--- src/rtl/arbitro_mux_n.sv ---
// rtl/arbitro_mux_n.sv - N-channel VC arbiter and registered output mux.
// Define ARB_MUX_RR_EN for burst-limited round-robin; default is strict priority.
module arbitro_mux_n #(
  parameter int NUM_VC = 2,
  parameter int DATA_W = 6,
  parameter int BURST  = 4
) (
  input  logic                     clk,
  input  logic                     reset_L,
  input  logic [NUM_VC*DATA_W-1:0] vc_data,
  input  logic [NUM_VC-1:0]        vc_empty,
  input  logic                     pause,
  output logic [NUM_VC-1:0]        vc_pop,
  output logic [DATA_W-1:0]        arb_data,
  output logic                     arb_valid,
  output logic [((NUM_VC > 2) ? $clog2(NUM_VC) : 1)-1:0] grant_idx
);

  localparam int IDX_W = (NUM_VC > 2) ? $clog2(NUM_VC) : 1;

  logic [NUM_VC-1:0] elig;
  logic [IDX_W-1:0]  ptr;
  logic [IDX_W-1:0]  win;
  logic [IDX_W:0]    cand;
  logic              found;
  logic [DATA_W-1:0] sel_data;

  assign elig = ~vc_empty & {NUM_VC{~pause & reset_L}};

  // Search upward from ptr with wrap; cand never exceeds 2*NUM_VC-2 so one subtract suffices.
  always_comb begin
    found = 1'b0;
    win   = '0;
    cand  = '0;
    for (int k = 0; k < NUM_VC; k++) begin
      cand = {1'b0, ptr} + (IDX_W+1)'(k);
      if (cand >= (IDX_W+1)'(NUM_VC)) begin
        cand = cand - (IDX_W+1)'(NUM_VC);
      end
      if (!found && elig[cand[IDX_W-1:0]]) begin
        found = 1'b1;
        win   = cand[IDX_W-1:0];
      end
    end
  end

  always_comb begin
    vc_pop   = '0;
    sel_data = '0;
    if (found) begin
      vc_pop[win] = 1'b1;
    end
    for (int k = 0; k < NUM_VC; k++) begin
      if (win == IDX_W'(k)) begin
        sel_data = vc_data[k*DATA_W +: DATA_W];
      end
    end
  end

`ifdef ARB_MUX_RR_EN
  localparam int CNT_W = (BURST > 1) ? $clog2(BURST+1) : 1;

  logic [CNT_W-1:0] cnt;
  logic [IDX_W-1:0] win_next;

  assign win_next = (win == IDX_W'(NUM_VC-1)) ? '0 : win + 1'b1;

  always_ff @(posedge clk or negedge reset_L) begin
    if (!reset_L) begin
      ptr <= '0;
      cnt <= '0;
    end else if (found) begin
      if (win == ptr) begin
        if (int'(cnt) + 1 < BURST) begin
          cnt <= cnt + 1'b1;
        end else begin
          ptr <= win_next;
          cnt <= '0;
        end
      end else if (BURST == 1) begin
        ptr <= win_next;
        cnt <= '0;
      end else begin
        // ptr channel was empty: the burst restarts on the channel actually served
        ptr <= win;
        cnt <= CNT_W'(1);
      end
    end
  end
`else
  assign ptr = '0;
`endif

  always_ff @(posedge clk or negedge reset_L) begin
    if (!reset_L) begin
      arb_data  <= '0;
      arb_valid <= 1'b0;
      grant_idx <= '0;
    end else if (found) begin
      arb_data  <= sel_data;
      arb_valid <= 1'b1;
      grant_idx <= win;
    end else begin
      arb_valid <= 1'b0;
    end
  end

endmodule
--- config.mk ---
export PLATFORM = ihp-sg13g2
export DESIGN_NAME = arbitro_mux_n
export DESIGN_NICKNAME = d
export VERILOG_FILES = /design/src/rtl/arbitro_mux_n.sv
export SDC_FILE = /design/constraint.sdc
export NUM_CORES = 1
export LEC_CHECK = 0
export ABC_AREA = 0
export BUFFER_PORTS_ARGS = -buffer_cell sg13g2_buf_2
export CORE_AREA = 22 22 85 88
export DETAILED_ROUTE_END_ITERATION = 10
export DIE_AREA = 0 0 107 110
export GPL_TIMING_DRIVEN = 0
export PLACE_DENSITY_LB_ADDON = 0.2
export SKIP_CTS_REPAIR_TIMING = 1
export SKIP_LAST_GASP = 1
export SYNTH_ARGS = -nofsm -noshare
export SYNTH_HDL_FRONTEND = slang
export SYNTH_SLANG_ARGS = --single-unit
--- constraint.sdc ---
create_clock -name clk -period 1.2 [get_ports clk]
set_clock_uncertainty 0.2 [all_clocks]
set_input_delay 0.12 -clock clk [delete_from_list [all_inputs] [get_ports clk]]
set_output_delay 0.12 -clock clk [all_outputs]
set_load 0.005 [all_outputs]
--- ihp-sg13g2_excerpts/config.mk ---
# From ihp-sg13g2/config.mk (excerpt)
# A value set with ?= is a default, which the design's own settings replace.
export DONT_USE_CELLS += \
sg13g2_lgcp_1 \
sg13g2_sighold \
sg13g2_slgcp_1 \
sg13g2_dfrbp_2
export IO_PLACER_V ?= Metal2
export IO_PLACER_H ?= Metal3
export CORE_MARGIN ?= 17.5
export PLACE_DENSITY ?= 0.65
export MIN_ROUTING_LAYER    ?= Metal2
export MAX_ROUTING_LAYER    ?= Metal5
--- ihp-sg13g2_excerpts/tech.lef ---
# From ihp-sg13g2/lef/sg13g2_tech.lef (excerpt)
LAYER Metal2
  TYPE ROUTING ;
  DIRECTION VERTICAL ;
  PITCH 0.48 ;
  WIDTH 0.20 ;
END Metal2
LAYER Metal3
  TYPE ROUTING ;
  DIRECTION HORIZONTAL ;
  PITCH 0.42 ;
  WIDTH 0.20 ;
END Metal3
LAYER Metal4
  TYPE ROUTING ;
  DIRECTION VERTICAL ;
  PITCH 0.48 ;
  WIDTH 0.20 ;
END Metal4
LAYER Metal5
  TYPE ROUTING ;
  DIRECTION HORIZONTAL ;
  PITCH 0.42 ;
  WIDTH 0.20 ;
END Metal5
# From ihp-sg13g2/lef/sg13g2_stdcell.lef (excerpt)
SITE CoreSite
  CLASS CORE ;
  SIZE 0.48 BY 3.78 ;
END CoreSite
--- ihp-sg13g2_excerpts/setRC.tcl ---
# From ihp-sg13g2/setRC.tcl (excerpt)
# Resistance in kohm and capacitance in pF, per um of wire. Final timing uses extracted values instead.
set_layer_rc -layer Metal2 -resistance 2.53519E-03 -capacitance 1.69121E-04
set_layer_rc -layer Metal3 -resistance 1.54329E-03 -capacitance 1.82832E-04
set_layer_rc -layer Metal4 -resistance 6.31424E-04 -capacitance 1.66454E-04
set_layer_rc -layer Metal5 -resistance 6.84051E-04 -capacitance 8.57431E-05
set_wire_rc -signal -resistance 2.07259E-03 -capacitance 1.73072E-04
set_wire_rc -clock -resistance 2.48603E-03 -capacitance 1.44812E-04
--- ihp-sg13g2_excerpts/cells.lib ---
/* Parts of the Liberty data used for synthesis and timing (excerpt, values as in the source).
   Cells: for some kinds of gate, the type with the most instances after synthesis of run 1. Some
   cells of the worst setup path after layout of run 1 are included. Some of that path's arcs have
   their delay table, with only the index points near the path's slews and loads. The other tables
   are samples, cut to their first index points. Other cells, attributes and tables are omitted. */
/* ihp-sg13g2/lib/sg13g2_stdcell_typ_1p20V_25C.lib */
library (sg13g2_stdcell_typ_1p20V_25C) {
  delay_model : table_lookup;
  capacitive_load_unit (1,pf);
  leakage_power_unit : "1pW";
  time_unit : "1ns";
  voltage_unit : "1V";
  input_threshold_pct_fall : 50;
  input_threshold_pct_rise : 50;
  nom_temperature : 25;
  nom_voltage : 1.2;
  output_threshold_pct_fall : 50;
  output_threshold_pct_rise : 50;
  slew_lower_threshold_pct_fall : 20;
  slew_lower_threshold_pct_rise : 20;
  slew_upper_threshold_pct_fall : 80;
  slew_upper_threshold_pct_rise : 80;
  operating_conditions (sg13g2_stdcell_typ_1p20V_25C) {
    process : 1;
    temperature : 25;
    voltage : 1.2;
  }
  power_lut_template (POWER_7x7ds1) {
    variable_1 : input_transition_time;
    variable_2 : total_output_net_capacitance;
  }
  lu_table_template (TIMING_DELAY_7x7ds1) {
    variable_1 : input_net_transition;
    variable_2 : total_output_net_capacitance;
  }
  power_lut_template (passive_POWER_7x1ds1) {
    variable_1 : input_transition_time;
  }
  cell (sg13g2_a221oi_1) {
    area : 14.5152;
    cell_leakage_power : 157.856;
    pin (Y) {
      direction : "output";
      function : "!((A1*A2)+(B1*B2)+C1)";
      max_capacitance : 0.3;
      internal_power () {
        related_pin : "C1";
        rise_power (POWER_7x7ds1) {
          index_1 ("0.0186, 0.0966");
          index_2 ("0.001, 0.0234, 0.039");
          values ( \
            "0.00379407, 0.00411218, 0.00411324", \
            "0.0036482, 0.00386888, 0.00390409" \
          );
        }
      }
    }
    pin (A1) {
      direction : "input";
      capacitance : 0.00296655;
      rise_capacitance : 0.00294125;
      fall_capacitance : 0.00299185;
    }
    pin (A2) {
      direction : "input";
      capacitance : 0.00300247;
      rise_capacitance : 0.00305076;
      fall_capacitance : 0.00295419;
    }
    pin (B1) {
      direction : "input";
      capacitance : 0.00292453;
      rise_capacitance : 0.00291621;
      fall_capacitance : 0.00293285;
    }
    pin (B2) {
      direction : "input";
      capacitance : 0.00302059;
      rise_capacitance : 0.00308525;
      fall_capacitance : 0.00295594;
    }
    pin (C1) {
      direction : "input";
      capacitance : 0.0028559;
      rise_capacitance : 0.00293337;
      fall_capacitance : 0.00277843;
    }
  }
  cell (sg13g2_and3_1) {
    area : 12.7008;
    pin (X) {
      direction : "output";
      function : "(A*B*C)";
      max_capacitance : 0.3;
      timing () {
        related_pin : "C";
        timing_sense : positive_unate;
        timing_type : combinational;
        cell_rise (TIMING_DELAY_7x7ds1) {
          index_1 ("0.0186, 0.0966");
          index_2 ("0.001, 0.0234, 0.039");
          values ( \
            "0.102966, 0.178324, 0.22243", \
            "0.132, 0.208011, 0.252019" \
          );
        }
      }
    }
    pin (A) {
      direction : "input";
      capacitance : 0.00253572;
      rise_capacitance : 0.0025286;
      fall_capacitance : 0.00254283;
    }
    pin (B) {
      direction : "input";
      capacitance : 0.00251441;
      rise_capacitance : 0.00255653;
      fall_capacitance : 0.00247229;
    }
    pin (C) {
      direction : "input";
      capacitance : 0.00252248;
      rise_capacitance : 0.00257661;
      fall_capacitance : 0.00246835;
    }
  }
  cell (sg13g2_buf_1) {
    area : 7.2576;
    pin (X) {
      direction : "output";
      function : "A";
      max_capacitance : 0.3;
      timing () {
        related_pin : "A";
        timing_sense : positive_unate;
        timing_type : combinational;
        cell_rise (TIMING_DELAY_7x7ds1) {
          index_1 ("0.0186, 0.0966");
          index_2 ("0.001, 0.0234");
          values ( \
            "0.0497009, 0.115315", \
            "0.0829743, 0.149228" \
          );
        }
      }
    }
    pin (A) {
      direction : "input";
      capacitance : 0.00226339;
      rise_capacitance : 0.00229273;
      fall_capacitance : 0.00223405;
    }
  }
  cell (sg13g2_buf_2) {
    area : 9.072;
    pin (X) {
      direction : "output";
      function : "A";
      max_capacitance : 0.6;
      timing () {
        related_pin : "A";
        timing_sense : positive_unate;
        timing_type : combinational;
        cell_rise (TIMING_DELAY_7x7ds1) {
          index_1 ("0.0186, 0.0966, 0.174");
          index_2 ("0.001, 0.0468, 0.078, 0.1296");
          values ( \
            "0.0560683, 0.126202, 0.169967, 0.241918", \
            "0.0935084, 0.164723, 0.20844, 0.280341", \
            "0.117733, 0.190429, 0.234213, 0.306203" \
          );
        }
      }
    }
    pin (A) {
      direction : "input";
      capacitance : 0.00261926;
      rise_capacitance : 0.002663;
      fall_capacitance : 0.00257552;
    }
  }
  cell (sg13g2_dfrbpq_1) {
    area : 48.9888;
    cell_leakage_power : 510.516;
    pin (Q) {
      direction : "output";
      function : "IQ";
      max_capacitance : 0.3;
    }
    pin (CLK) {
      direction : "input";
      capacitance : 0.00276968;
      rise_capacitance : 0.00296935;
      fall_capacitance : 0.00253673;
      internal_power () {
        rise_power (passive_POWER_7x1ds1) {
          index_1 ("0.0186, 0.0966");
          values ( \
            "0.0110468, 0.0106605" \
          );
        }
      }
    }
    pin (D) {
      direction : "input";
      capacitance : 0.00141962;
      rise_capacitance : 0.00140953;
      fall_capacitance : 0.00142972;
    }
    pin (RESET_B) {
      direction : "input";
      capacitance : 0.00508666;
      rise_capacitance : 0.00509659;
      fall_capacitance : 0.00507838;
    }
    ff (IQ,IQN) {
      clear : "RESET_B'";
      clocked_on : "CLK";
      next_state : "D";
    }
  }
  cell (sg13g2_inv_1) {
    area : 5.4432;
    cell_leakage_power : 63.0032;
    pin (Y) {
      direction : "output";
      function : "!(A)";
      max_capacitance : 0.3;
    }
    pin (A) {
      direction : "input";
      capacitance : 0.00286745;
      rise_capacitance : 0.0029192;
      fall_capacitance : 0.00281571;
    }
  }
  cell (sg13g2_nand2b_1) {
    area : 9.072;
    cell_leakage_power : 128.618;
    pin (Y) {
      direction : "output";
      function : "!(!A_N*B)";
      max_capacitance : 0.3;
    }
    pin (A_N) {
      direction : "input";
      capacitance : 0.00224218;
      rise_capacitance : 0.0022721;
      fall_capacitance : 0.00221226;
    }
    pin (B) {
      direction : "input";
      capacitance : 0.00302537;
      rise_capacitance : 0.00314371;
      fall_capacitance : 0.00290704;
    }
  }
  cell (sg13g2_nor2_1) {
    area : 7.2576;
    cell_leakage_power : 82.9235;
    pin (Y) {
      direction : "output";
      function : "!(A+B)";
      max_capacitance : 0.3;
    }
    pin (A) {
      direction : "input";
      capacitance : 0.00304068;
      rise_capacitance : 0.00301218;
      fall_capacitance : 0.00306918;
    }
    pin (B) {
      direction : "input";
      capacitance : 0.00291906;
      rise_capacitance : 0.00299277;
      fall_capacitance : 0.00284534;
    }
  }
  cell (sg13g2_nor2b_2) {
    area : 12.7008;
    pin (Y) {
      direction : "output";
      function : "!(A+!B_N)";
      max_capacitance : 0.6;
      timing () {
        related_pin : "B_N";
        timing_sense : positive_unate;
        timing_type : combinational;
        cell_rise (TIMING_DELAY_7x7ds1) {
          index_1 ("0.0186, 0.0966, 0.174, 0.3294");
          index_2 ("0.001, 0.0468");
          values ( \
            "0.0785573, 0.213982", \
            "0.116584, 0.252127", \
            "0.14183, 0.278166", \
            "0.178896, 0.316831" \
          );
        }
      }
    }
    pin (A) {
      direction : "input";
      capacitance : 0.00567165;
      rise_capacitance : 0.00582798;
      fall_capacitance : 0.00551533;
    }
    pin (B_N) {
      direction : "input";
      capacitance : 0.00268047;
      rise_capacitance : 0.00272502;
      fall_capacitance : 0.00263592;
    }
  }
}
After elaboration in Yosys (flattened, before gate mapping)

Index checks and enable logic that the tools add are counted.

Logic and storage cells: 20
Register bits after elaboration: 8
Output and inout bits: 10

Muxes and demuxes: 8
Bitwise logic cells: 4
Reduce and logical (&&, ||, !) cells: 3
$lt $le $gt $ge: 2

Operator list:

| cell               | number |
|---|---|
| $mux 6             | 1 |
| $mux 1             | 5 |
| $and 2x2->2        | 1 |
| $logic_and 1x1->1  | 2 |
| $lt 1x2->1 const B | 1 |
| $mux 2             | 1 |
| $not 2->2          | 1 |
| $and 1x1->1        | 1 |
| $demux 1 s1        | 1 |
| $ge 1x1->1 const B | 1 |
| $logic_not 1->1    | 1 |
| $not 1->1          | 1 |

Depth between registers and ports, before layout

Gate-level depths: netlist of run 1.

Depth in word-level cells: 12
Gate-level depth with buffers: 4

Worst setup path after synthesis of run 1

Ideal clock, no wire load.

Kind: input port to flip-flop
Start: in pause
End: reg arb_data[0]
Path buffers: 0
Slack: 0.366 ns
Library setup time: 0.135 ns
Data required time: 0.865 ns
Stages on the path: 3
Data arrival time: 0.499 ns
Cells stage by stage: nand2b_2 nor2_2 a221oi_1

Cells in the longest elaborated chain, start to end: 8
Elaborated cells on any way between the ends: 9

RTL lines:

| element              | RTL line | source |
|---|---|---|
| from (decl)          | 12       | `input logic pause,` |
| $not 1->1 (*)        | 28       | `assign elig = ~vc_empty & {NUM_VC{~pause & reset_L}};` |
| $and 1x1->1 (*)      | 28       |  |
| $and 2x2->2 (*)      | 28       |  |
| $mux 1               | 40       | `if (!found && elig[cand[IDX_W-1:0]]) begin` |
| $logic_not 1->1      | 40       |  |
| $logic_and 1x1->1    | 40       |  |
| $mux 1               | 40       |  |
| $mux 6               | 54       | `if (win == IDX_W'(k)) begin` |
| to (signal assigned) | 100      | `arb_data <= sel_data;` |
| to (decl)            | 14       | `output logic [DATA_W-1:0] arb_data,` |

Mark *: on every way between the ends. The rest lies on a longest branch, timed or not.
A chain may end at the register's enable or synchronous reset.

Worst setup path in the final report of run 1

Start: in reset_L
End: out vc_pop[1]

Cells in the longest elaborated chain, start to end: 11
Elaborated cells on any way between the ends: 13

RTL lines:

| element                                                        | RTL line | source |
|---|---|---|
| from (decl)                                                    | 9        | `input logic reset_L,` |
| $and 1x1->1 (*)                                                | 28       |  |
| $and 2x2->2 (*)                                                | 28       |  |
| $mux 1                                                         | 40       |  |
| $logic_not 1->1                                                | 40       |  |
| $logic_and 1x1->1 (*)                                          | 40       |  |
| $mux 1 (*)                                                     | 40       |  |
| named net win                                                  | 23       | `logic [IDX_W-1:0] win;` |
| $lt 1x2->1 (implied by the code) or $ge 1x1->1 (tied branches) | 51       | `vc_pop[win] = 1'b1;` |
| $logic_and 1x1->1 (implied by the code)                        | 51       |  |
| $mux 1 (implied by the code)                                   | 51       |  |
| $demux 1 s1 (*)                                                | 51       |  |
| $mux 2 (*)                                                     | 50       | `if (found) begin` |
| to (decl)                                                      | 13       | `output logic [NUM_VC-1:0] vc_pop,` |

The timed path passes the listed nets; every way through them passes the cells marked *.

The excerpt's cells in the synthesized netlist of run 1

Instances and area:

| cell type       | number | area of all instances (sq um) |
|---|---|---|
| dfrbpq_1        | 8      | 391.9 |
| nor2_1          | 7      | 50.8 |
| inv_1           | 7      | 38.1 |
| a221oi_1        | 6      | 87.1 |
| nand2b_1        | 6      | 54.4 |
| buf_2           | 2      | 18.1 |
| and3_1          | 1      | 12.7 |
| nor2b_2         | 1      | 12.7 |
| buf_1           | 1      | 7.3 |
| other types (5) | 16     | 152.4 |
| all cells       | 55     | 825.6 |

Worst setup path after layout of run 1, arc by arc

Loads are pin plus wire capacitance. Wire resistance can move a delay away from a plain table lookup.

Kind: input port to output port
Input arrival: 0.1200 ns

Arc by arc:

| cell type | timing arc | transitions | input wire delay (ns) | slew at the input (ns) | fanout | load (pF) | cell delay (ns) |
|---|---|---|---|---|---|---|---|
| buf_2     | A->X       | rise->rise  | 0.0000                | 0.0001                 | 2      | 0.0099    | 0.0607 |
| buf_2     | A->X       | rise->rise  | 0.0001                | 0.0303                 | 8      | 0.0556    | 0.1439 |
| nor2b_2   | B_N->Y     | rise->rise  | 0.0006                | 0.1196                 | 4      | 0.0172    | 0.1719 |
| and3_1    | C->X       | rise->rise  | 0.0003                | 0.0867                 | 1      | 0.0053    | 0.1430 |
| buf_1     | A->X       | rise->rise  | 0.0001                | 0.0433                 | 1      | 0.0031    | 0.0663 |
| buf_2     | A->X       | rise->rise  | 0.0000                | 0.0234                 | 1      | 0.0082    | 0.0694 |

Data arrival time: 0.7764 ns
Data required time: 0.8800 ns
Slack: 0.1036 ns

==> results.md, run 1 <==
* IO Port Bufs at 25
* CTS Root Buffer Type: buf_2
* First-pass GRT wire length at 3500 um
* Total of max-cap violations at 0
* Post-DP HPWL at 1920 um
* Area Growth Syn to Fin at 53.0%
* Die Span X at 107 um
* Pre-CTS WS at -120 ps
* Share of post-route cells with drive strength above 1 at 34.7%
* Post-route ant nets at 0
* Startpoint types: input port
* Critical path launch point: reset_L
* Multi-input gate area at 370 um^2
* Minimum clock period at ~1100 ps
* RePlAce Congestion at 0.492
* Die height at 110 um
* Total congestion overflow at 0
* Seq cells post-synth at 8
* Seq/Total Area, Yosys at 47.5%
* GRT Total Usage at 2.96%
* Sequential cell area at 392 um^2
* Vias at 487
* Row cnt at 17
* Vias in the first global route at 487
* HP Class: in2reg
* Final Hold Viols at 0
* Clock Latency Late Sink at 150 ps
* Largest cells by area after synthesis: dfrbpq_1, a221oi_1, nand2b_1
* Fin nets at 117
* Setup ws final at approximately 100 ps
* Pwr Density at 546 mW/mm^2
* H-tree depth at 1
* Most frequent cells in the layout: buf_2, dfrbpq_1, dlygate4sd3_1
* Inserted Clock Buffers at 3
* Core area at 0.00404 mm^2
* Ant. Diodes at 0
* CP required at 880 ps
* Library cells used by synthesis at 14
* Fin crit share at about nine tenths
* Top Ports at 27
* Routed WL at ~2500 um
* Residual DRC at 0
* Mapped Nets at 72
* Most common cell after layout, fill and taps aside: buf_2
* Share of the synthesized area in the top cell type at 47.5%
* R2r setup slk at 390 ps
* Worst Max-Slew Pin Slew at 176 ps
* Slew Viols, Final at 0
* Per-cell routed wire length at 25.3 um
* RSZ-0062 raised after global routing: no
* Critical Path Sink Type: output pin
* Tap cells at 0
* CTS tree: built
* Largest net degree at the start of global routing at 9
* Area of the mapped netlist at between 800 and 900 um^2
* Antenna violations before repair at 0
* Worst VDD drop at roughly 3.3 mV
* Longest Clk Path Bufs at 2
* CTS Sinks at 8
* Data arrival, critical path at 780 ps
* Max-fanout violation count at 0
* Synth area leader: dfrbpq_1
* RR Startpoint: arb_data[2]$_DFFE_PN0P_
* Hold wc startpoint: pause
* Initial drt markers at 18
* Setup-failing EPs final at 0
* Yosys synthesis warning count at 1
* Worst-path clk slew at 50 ps
* FMAX at 912 MHz
* Die area at 0.0118 mm^2
* Status: finished, final reports clean
* Fillers at between 200 and 300
* Setup CP Type: in2out
* Min Hold Slack at 10.6 ps
* TritonRoute pass-1 iters at 3
* Pleak at around 180 nW
* Avg Cell Area, Syn at around 15 um^2
* Vias per std cell at 4.97
* Synth Instances at 55
* Crit-path max FO at 8
* Slew Limit Headroom at slightly above 90%
* Initial core utilization at 20.4%
-- metal layers --
layer	share of wire (%)	wire (um)	GRT usage (%)	vias up
Metal1	-	-	-	278
Metal2	57	1410	7.64	201
Metal3	42	1040	4.52	8
Metal5	0	0	0	-
Metal4	1.0	25	0	0
-- path summary, 6_finish.rpt --
path	to	depth (start not counted)
min in group asynchronous	arb_data[1]$_DFFE_PN0P_	2
min reg2reg	grant_idx$_DFFE_PN0P_	2
min	grant_idx$_DFFE_PN0P_	4
max	vc_pop[1]	6
max reg2reg	arb_data[2]$_DFFE_PN0P_	3
max in group asynchronous	grant_idx$_DFFE_PN0P_	2
-- synth_stat cells --
| cell | instances |
|---|---|
| nand2b_2 | 1 |
| nor2_2 | 1 |
| buf_2 | 2 |
| buf_1 | 1 |
| nor2b_2 | 1 |
| dfrbpq_1 | 8 |
| o21ai_1 | 6 |
| nor2_1 | 7 |
| a221oi_1 | 6 |
| inv_1 | 7 |
| a21oi_1 | 2 |
| and3_1 | 1 |
| or2_1 | 6 |
| nand2b_1 | 6 |
-- final cells by class --
type	count	area share (%)
flip-flops and latches	8	31.0
plain buffers	3	2.01
inverters	7	3.02
clock buffers	3	2.16
multi-input cells	37	29.3
repair buffers	40	32.5
-- critical path: stages --
cell and delay [ps]:
buf_2 60, buf_2 140, nor2b_2 170, and3_1 140, buf_1 70, buf_2 70
-- cell families (layout without fill, tap and decap cells) --
logic type,after synthesis,after routing,share of synthesized area (%)
buf+inv,10,53,7.69
simple gates,23,23,25.5
compound gates,14,14,19.3
flops,8,8,47.5
-- registers in the layout, summed over array words and instances, names as in the netlist --
register and count:
arb_data 6, arb_valid 1, grant_idx 1
-- where the power goes --
part | internal [mW] | switching [mW]
combinational | 0.0913 | 0.0622
sequential | 0.412 | 0.0176
clock | 0.0494 | 0.0562
-- stage by stage --
stage | total power, mW | instances | area (um^2) | setup TNS [ps] | util (%)
after floorplan | 0.495 | 55 | 826 | 0 | -
after global placement | 0.566 | 80 | 1050 | 0 | 26.0
after detailed placement | 0.572 | 83 | 1070 | -932 | 26.6
after CTS | 0.680 | 86 | 1100 | -246 | 27.3
after global routing | 0.731 | 98 | 1260 | 0 | 31.3
final | 0.689 | 98 | 1260 | 0 | 31.3
(Power assumes the default switching activity.)
==> run 2: changes to the inputs <==
--- a/config.mk
+++ b/config.mk
@@ -13,3 +13,4 @@
 export GPL_TIMING_DRIVEN = 0
-export PLACE_DENSITY_LB_ADDON = 0.2
+export MAX_ROUTING_LAYER = Metal4
+export PLACE_DENSITY = 0.41
 export SKIP_CTS_REPAIR_TIMING = 1
==> constraint.sdc (replaced) <==
create_clock -name clk -period 1.2 [get_ports clk]
set_clock_uncertainty 0.2 [all_clocks]
set_input_delay 0.06 -clock clk [delete_from_list [all_inputs] [get_ports clk]]
set_output_delay 0.06 -clock clk [all_outputs]
set_load 0.005 [all_outputs]
==> run 2 against run 1 <==
Effect of this change:
- design area up 2.9%
- non-clock buffer count up 4
- sequential share of layout area down 0.87 points
- global-route usage up 1.1 points
- hold slack worse by 5.9 ps
- clock power about the same
- count of clock-buffer cells in the layout unchanged
- cell count up 4.1%
- via count up 1.8%
- routed wire length up 1.6%
==> results.md, run 2 (synthesis results as in run 1) <==
* Worst path cell trace: buf_2 > dlygate4sd3_1 > nor2b_2 > and3_1 > buf_1 > buf_2 (was buf_2 > buf_2 > nor2b_2 > and3_1 > buf_1 > buf_2)
* Die Span X at 107 um (unchanged)
* Family with the most delay on the worst path: buffers and inverters (unchanged)
* FMAX at 878 MHz (was 912 MHz)
* Minimum clock period at 1140 ps (was 1100 ps)
* Setup-failing EPs final at 0 (unchanged)
* Initial core utilization at 20.4% (unchanged)
* Die area at 0.0118 mm^2 (unchanged)
* Reg with most FFs: arb_data (unchanged)
* Row cnt at 17 (unchanged)
* Largest stage delay, worst path at 380 ps (was 170 ps)
* Post-DP HPWL at 1950 um (was 1920 um)
* GRT Total Usage at 4.07% (was 2.96%)
* Final core utilization at 32.2% (was 31.3%)
* Final Hold Viols at 0 (unchanged)
* HP Class: in2reg (unchanged)
* FF-to-FF End: arb_data[3]$_DFFE_PN0P_ (was arb_data[2]$_DFFE_PN0P_)
* Top cell by count, worst path: buf_2 (unchanged)
* Initial drt markers at 18 (unchanged)
* Worst-path clk slew at 40 ps (was 50 ps)
* Ant. Diodes at 0 (unchanged)
* Worst VDD drop at 2.66 mV (was 3.29 mV)
* Final Power at 694 uW (was 689 uW)
* Share of post-route cells with drive strength above 1 at 32.4% (was 34.7%)
* Die height at 110 um (unchanged)
* Setup ws final at 61.5 ps (was 104 ps)
* Fin crit share at 94.9% (was 91.4%)
* CTS Sinks at 8 (unchanged)
* Vias at 496 (was 487)
* Slew Limit Headroom at 91.0% (was 93.0%)
* Slowest CP cell: dlygate4sd3_1 (was nor2b_2)
* Clock Latency Late Sink at 150 ps (about the same)
* Top Ports at 27 (unchanged)
* Per-cell routed wire length at 24.7 um (was 25.3 um)
* Setup CP Type: in2out (unchanged)
* Pre-CTS WS at -95.5 ps (was -120 ps)
* Vias per std cell at 4.86 (was 4.97)
* Worst Max-Slew Pin Slew at 225 ps (was 176 ps)
* IO Port Bufs at 25 (unchanged)
* Cell total after placement at 83 (unchanged)
* CTS Root Buffer Type: buf_2 (unchanged)
* Longest Clk Path Bufs at 2 (unchanged)
* Slew Viols, Final at 0 (unchanged)
* Total congestion overflow at 0 (unchanged)
* Inserted Clock Buffers at 3 (unchanged)
* Worst hold path depth at 4 (unchanged)
* Startpoint types: input port (unchanged)
* RR Startpoint: arb_data[3]$_DFFE_PN0P_ (was arb_data[2]$_DFFE_PN0P_)
* Core area at 0.00404 mm^2 (unchanged)
* Hold wc startpoint: pause (unchanged)
* CTS tree: built (unchanged)
* Fin nets at 121 (was 117)
* Status: finished, final reports clean (unchanged)
* Pleak at 175 nW (was 176 nW)
* Routed WL at 2520 um (was 2480 um)
* RePlAce Congestion at 0.606 (was 0.492)
* Setup_tns at 0 ps (unchanged)
* TritonRoute pass-1 iters at 4 (was 3)
* Max reg flops at 6 (unchanged)
* Worst path bufs/invs at 4 (unchanged)
* Post-route ant nets at 0 (unchanged)
* First-pass GRT wire length at 3450 um (was 3500 um)
* Most common cell after layout, fill and taps aside: buf_2 (unchanged)
* Pwr Density at 534 mW/mm^2 (was 546 mW/mm^2)
* R2r setup slk at 360 ps (was 390 ps)
* Final Non-Filler Cells at 102 (was 98)
* Area Growth Syn to Fin at 57.4% (was 53.0%)
* Worst Reg-to-Reg Cells at 3 (unchanged)
* Total of max-cap violations at 0 (unchanged)
* Max-fanout violation count at 0 (unchanged)
* Most frequent cells in the layout: buf_2, buf_1, dlygate4sd3_1 (was buf_2, dfrbpq_1, dlygate4sd3_1)
* Data arrival, critical path at 880 ps (was 780 ps)
* Largest net degree at the start of global routing at 9 (unchanged)
* Antenna violations before repair at 0 (unchanged)
* Residual DRC at 0 (unchanged)
* H-tree depth at 1 (unchanged)
* Hold EP: arb_valid$_DFF_PN0_ (was grant_idx$_DFFE_PN0P_)
* Critical Path Sink Type: output pin (unchanged)
* Largest registers: arb_data: 6 flops, arb_valid: 1 flops, grant_idx: 1 flops (unchanged)
* RSZ-0062 raised after global routing: no (unchanged)
* CP required at 940 ps (was 880 ps)
* Tap cells at 0 (unchanged)
* Crit-path max FO at 5 (was 8)
* Vias in the first global route at 488 (was 487)
==> run 2: worst reg2reg max path, stage delays in order, from the launching register on <==
cell and delay [ps]:
dfrbpq_1 210, nand2b_1 80, o21ai_1 50, a221oi_1 150
==> run 2: area by class of cell <==
type	count	area [um^2]
plain buffers	3	25.4
clock buffers	3	27.2
inverters	7	38.1
flip-flops and latches	8	392
multi-input cells	37	370
repair buffers	44	446
fillers	291	2740
==> run 2: stage by stage <==
step,hold slack (ps),instance area (um^2)
2_1_floorplan,-43.0,826
3_3_place_gp,38.0,1050
3_5_place_dp,24.9,1070
4_1_cts,-147,1100
5_1_grt,11.8,1300
6_report,4.73,1300
==> run 2: how the worst max path moves through the flow <==
stage            start                 endpoint  cells after the start  slack (ps)
2_1_floorplan    pause  arb_data[0]$_DFFE_PN0P_                      3         430
3_3_place_gp   reset_L  arb_data[4]$_DFFE_PN0P_                      4          70
3_5_place_dp   reset_L  arb_data[3]$_DFFE_PN0P_                      5        -100
4_1_cts        reset_L                vc_pop[1]                      6         -20
5_1_grt          pause                vc_pop[1]                      6          10
6_report         pause                vc_pop[1]                      6          60
==> run 2: power by group <==
group          switching, mW  total [mW]  internal, mW
sequential            0.0201       0.433         0.412
clock                 0.0548       0.104        0.0494
combinational         0.0632       0.157        0.0940
total                  0.138       0.694         0.556
==> run 2: layer usage <==
layer | wire (um) | vias up | GRT usage, %
Metal5 | 0 | - | -
Metal4 | 2 | 0 | 0
Metal3 | 1070 | 3 | 4.81
Metal2 | 1450 | 208 | 7.19
Metal1 | - | 285 | -
==> run 3: changes to the inputs <==
CELL_PAD_IN_SITES_DETAIL_PLACEMENT = 0   (was unset)
CELL_PAD_IN_SITES_GLOBAL_PLACEMENT = 2   (was unset)
PLACE_DENSITY = 0.64   (was 0.41)
==> run 3 against run 2 <==
Effect of this change:
- sequential power about the same
- flip-flop and latch count is the same
- via count up 4.6%
- clock power is 6% higher
- count of clock-buffer cells in the layout did not move
- total power increased by 0.39%
- highest routed layer unchanged
==> results.md, run 3 (synthesis results as in run 1) <==
* RR Startpoint: arb_data[5]$_DFFE_PN0P_ (was arb_data[3]$_DFFE_PN0P_)
* HP Class: in2reg (unchanged)
* Setup_tns at 0 ps (unchanged)
* Reg with most FFs: arb_data (unchanged)
* IO Port Bufs at 25 (unchanged)
* Crit-path max FO at 5 (unchanged)
* Most common cell after layout, fill and taps aside: buf_2 (unchanged)
* Final Power at 697 uW (was 694 uW)
* Vias per std cell at 5.14 (was 4.86)
* Slew Viols, Final at 0 (unchanged)
* Largest registers: arb_data: 6 flops, arb_valid: 1 flops, grant_idx: 1 flops (unchanged)
* Area Growth Syn to Fin at 56.5% (was 57.4%)
* First-pass GRT wire length at 3520 um (was 3450 um)
* Clock Latency Late Sink at 150 ps (about the same)
* Row cnt at 17 (unchanged)
* Final Hold Viols at 0 (unchanged)
* Post-DP HPWL at 1910 um (was 1950 um)
* Final Non-Filler Cells at 101 (was 102)
* Per-cell routed wire length at 25.1 um (was 24.7 um)
* Inserted Clock Buffers at 3 (unchanged)
* Largest net degree at the start of global routing at 9 (unchanged)
* Total of max-cap violations at 0 (unchanged)
* CP required at 940 ps (about the same)
* TritonRoute pass-1 iters at 2 (was 4)
* CTS Root Buffer Type: buf_2 (unchanged)
* Ant. Diodes at 0 (unchanged)
* Die area at 0.0118 mm^2 (unchanged)
* Critical path launch point: pause (unchanged)
* Vias at 519 (was 496)
* Comb pwr share at 22.4% (was 22.7%)
* Routed WL at 2530 um (was 2520 um)
* Max reg flops at 6 (unchanged)
* Most frequent cells in the layout: buf_2, buf_1, dlygate4sd3_1 (unchanged)
* Core area at 0.00404 mm^2 (unchanged)
* CTS Sinks at 8 (unchanged)
* Setup CP Type: in2out (unchanged)
* Psw at 141 uW (was 138 uW)
* Fin nets at 120 (was 121)
* Initial core utilization at 20.4% (unchanged)
* Worst Max-Slew Pin Slew at 215 ps (was 225 ps)
* Top Ports at 27 (unchanged)
* Sequential share of power at 61.8% (was 62.3%)
* Cell total after placement at 83 (unchanged)
* GRT Total Usage at 4.02% (was 4.07%)
* Die Span X at 107 um (unchanged)
* Routed length on Metal4 at 10 um (was 2 um)
* Tap cells at 0 (unchanged)
* Startpoint types: input port (unchanged)
* Setup-failing EPs final at 0 (unchanged)
* FMAX at 869 MHz (was 878 MHz)
* Die height at 110 um (unchanged)
* Antenna violations before repair at 0 (unchanged)
* Initial drt markers at 9 (was 18)
* Clock power share at 15.8% (was 15.0%)
* Worst-path clk slew at 50 ps (was 40 ps)
* Vias in the first global route at 536 (was 488)
* Longest Clk Path Bufs at 2 (unchanged)
* Status: finished, final reports clean (unchanged)
* Data arrival, critical path at 890 ps (was 880 ps)
* RSZ-0062 raised after global routing: no (unchanged)
* Total congestion overflow at 0 (unchanged)
* Switching share of power at 20.3% (was 19.9%)
* Worst VDD drop at 1.51 mV (was 2.66 mV)
* H-tree depth at 1 (unchanged)
* Metal3 WL post-DR at 1220 um (was 1070 um)
* Pleak at 175 nW (about the same)
* RePlAce Congestion at 0.592 (was 0.606)
* Share of post-route cells with drive strength above 1 at 32.7% (was 32.4%)
* Pwr Density at 539 mW/mm^2 (was 534 mW/mm^2)
* Minimum clock period at 1150 ps (was 1140 ps)
* Residual DRC at 0 (unchanged)
* Wire length on Metal2 at 1310 um (was 1450 um)
* Post-route ant nets at 0 (unchanged)
* Fin crit share at 95.9% (was 94.9%)
* Critical Path Sink Type: output pin (unchanged)
* Max-fanout violation count at 0 (unchanged)
* CTS tree: built (unchanged)
* Int Power at 555 uW (was 556 uW)
* Hold wc startpoint: vc_data[6] (was pause)
* Slew Limit Headroom at 91.4% (was 91.0%)
==> run 3: changes by cell type in the layout (fill, tap and decap cells not counted), sizes merged <==
cell,previous run,this run
buf,41,40
==> run 3: final cells by class <==
type / count / area (um^2)
Fill cell: 299 / 2750
Timing Repair Buffer: 43 / 439
Sequential cell: 8 / 392
Multi-Input combinational cell: 37 / 370
Inverter: 7 / 38.1
Clock buffer: 3 / 27.2
Buffer: 3 / 25.4
==> run 3: final timing paths <==
path / to / slack, ps / cells after the start
max: vc_pop[1] / 50 / 6
min: arb_data[0]$_DFFE_PN0P_ / 20 / 4
max reg2reg: arb_data[5]$_DFFE_PN0P_ / 390 / 3
min reg2reg: grant_idx$_DFFE_PN0P_ / 90 / 2
max in group asynchronous: arb_valid$_DFF_PN0_ / 510 / 2
min in group asynchronous: grant_idx$_DFFE_PN0P_ / 110 / 2
==> run 3: metal layers <==
metal | share of wire [%] | global-route usage (%)
Metal5 | 0 | -
Metal2 | 52 | 6.86
Metal4 | 0.39 | 0
Metal3 | 48 | 4.94
==> run 3: per-stage QoR <==
stage	area (um^2)	setup WS, ps	util [%]	hold WS [ps]
finish	1290	48.8	32.0	19.8
global placement	1050	97.0	26.0	42.0
floorplan	826	426	-	-43.0
detailed placement	1070	-102	26.6	22.1
global route	1290	19.7	32.0	31.2
CTS	1100	-26.6	27.3	-143
==> run 3: worst max-delay path, stage by stage <==
cell	delay, ps
buf_2	60
dlygate4sd3_1	390
nor2b_2	100
and3_1	150
buf_1	70
buf_2	70
==> run 3: power groups by stage <==
| stage | Clock (mW) | Sequential (mW) | Combinational (mW) |
|---|---|---|---|
| after floorplan | 0 | 0.433 | 0.0618 |
| after global placement | 0 | 0.436 | 0.133 |
| after detailed placement | 0 | 0.437 | 0.136 |
| after CTS | 0.112 | 0.432 | 0.137 |
| after global routing | 0.119 | 0.436 | 0.172 |
| final | 0.110 | 0.431 | 0.156 |
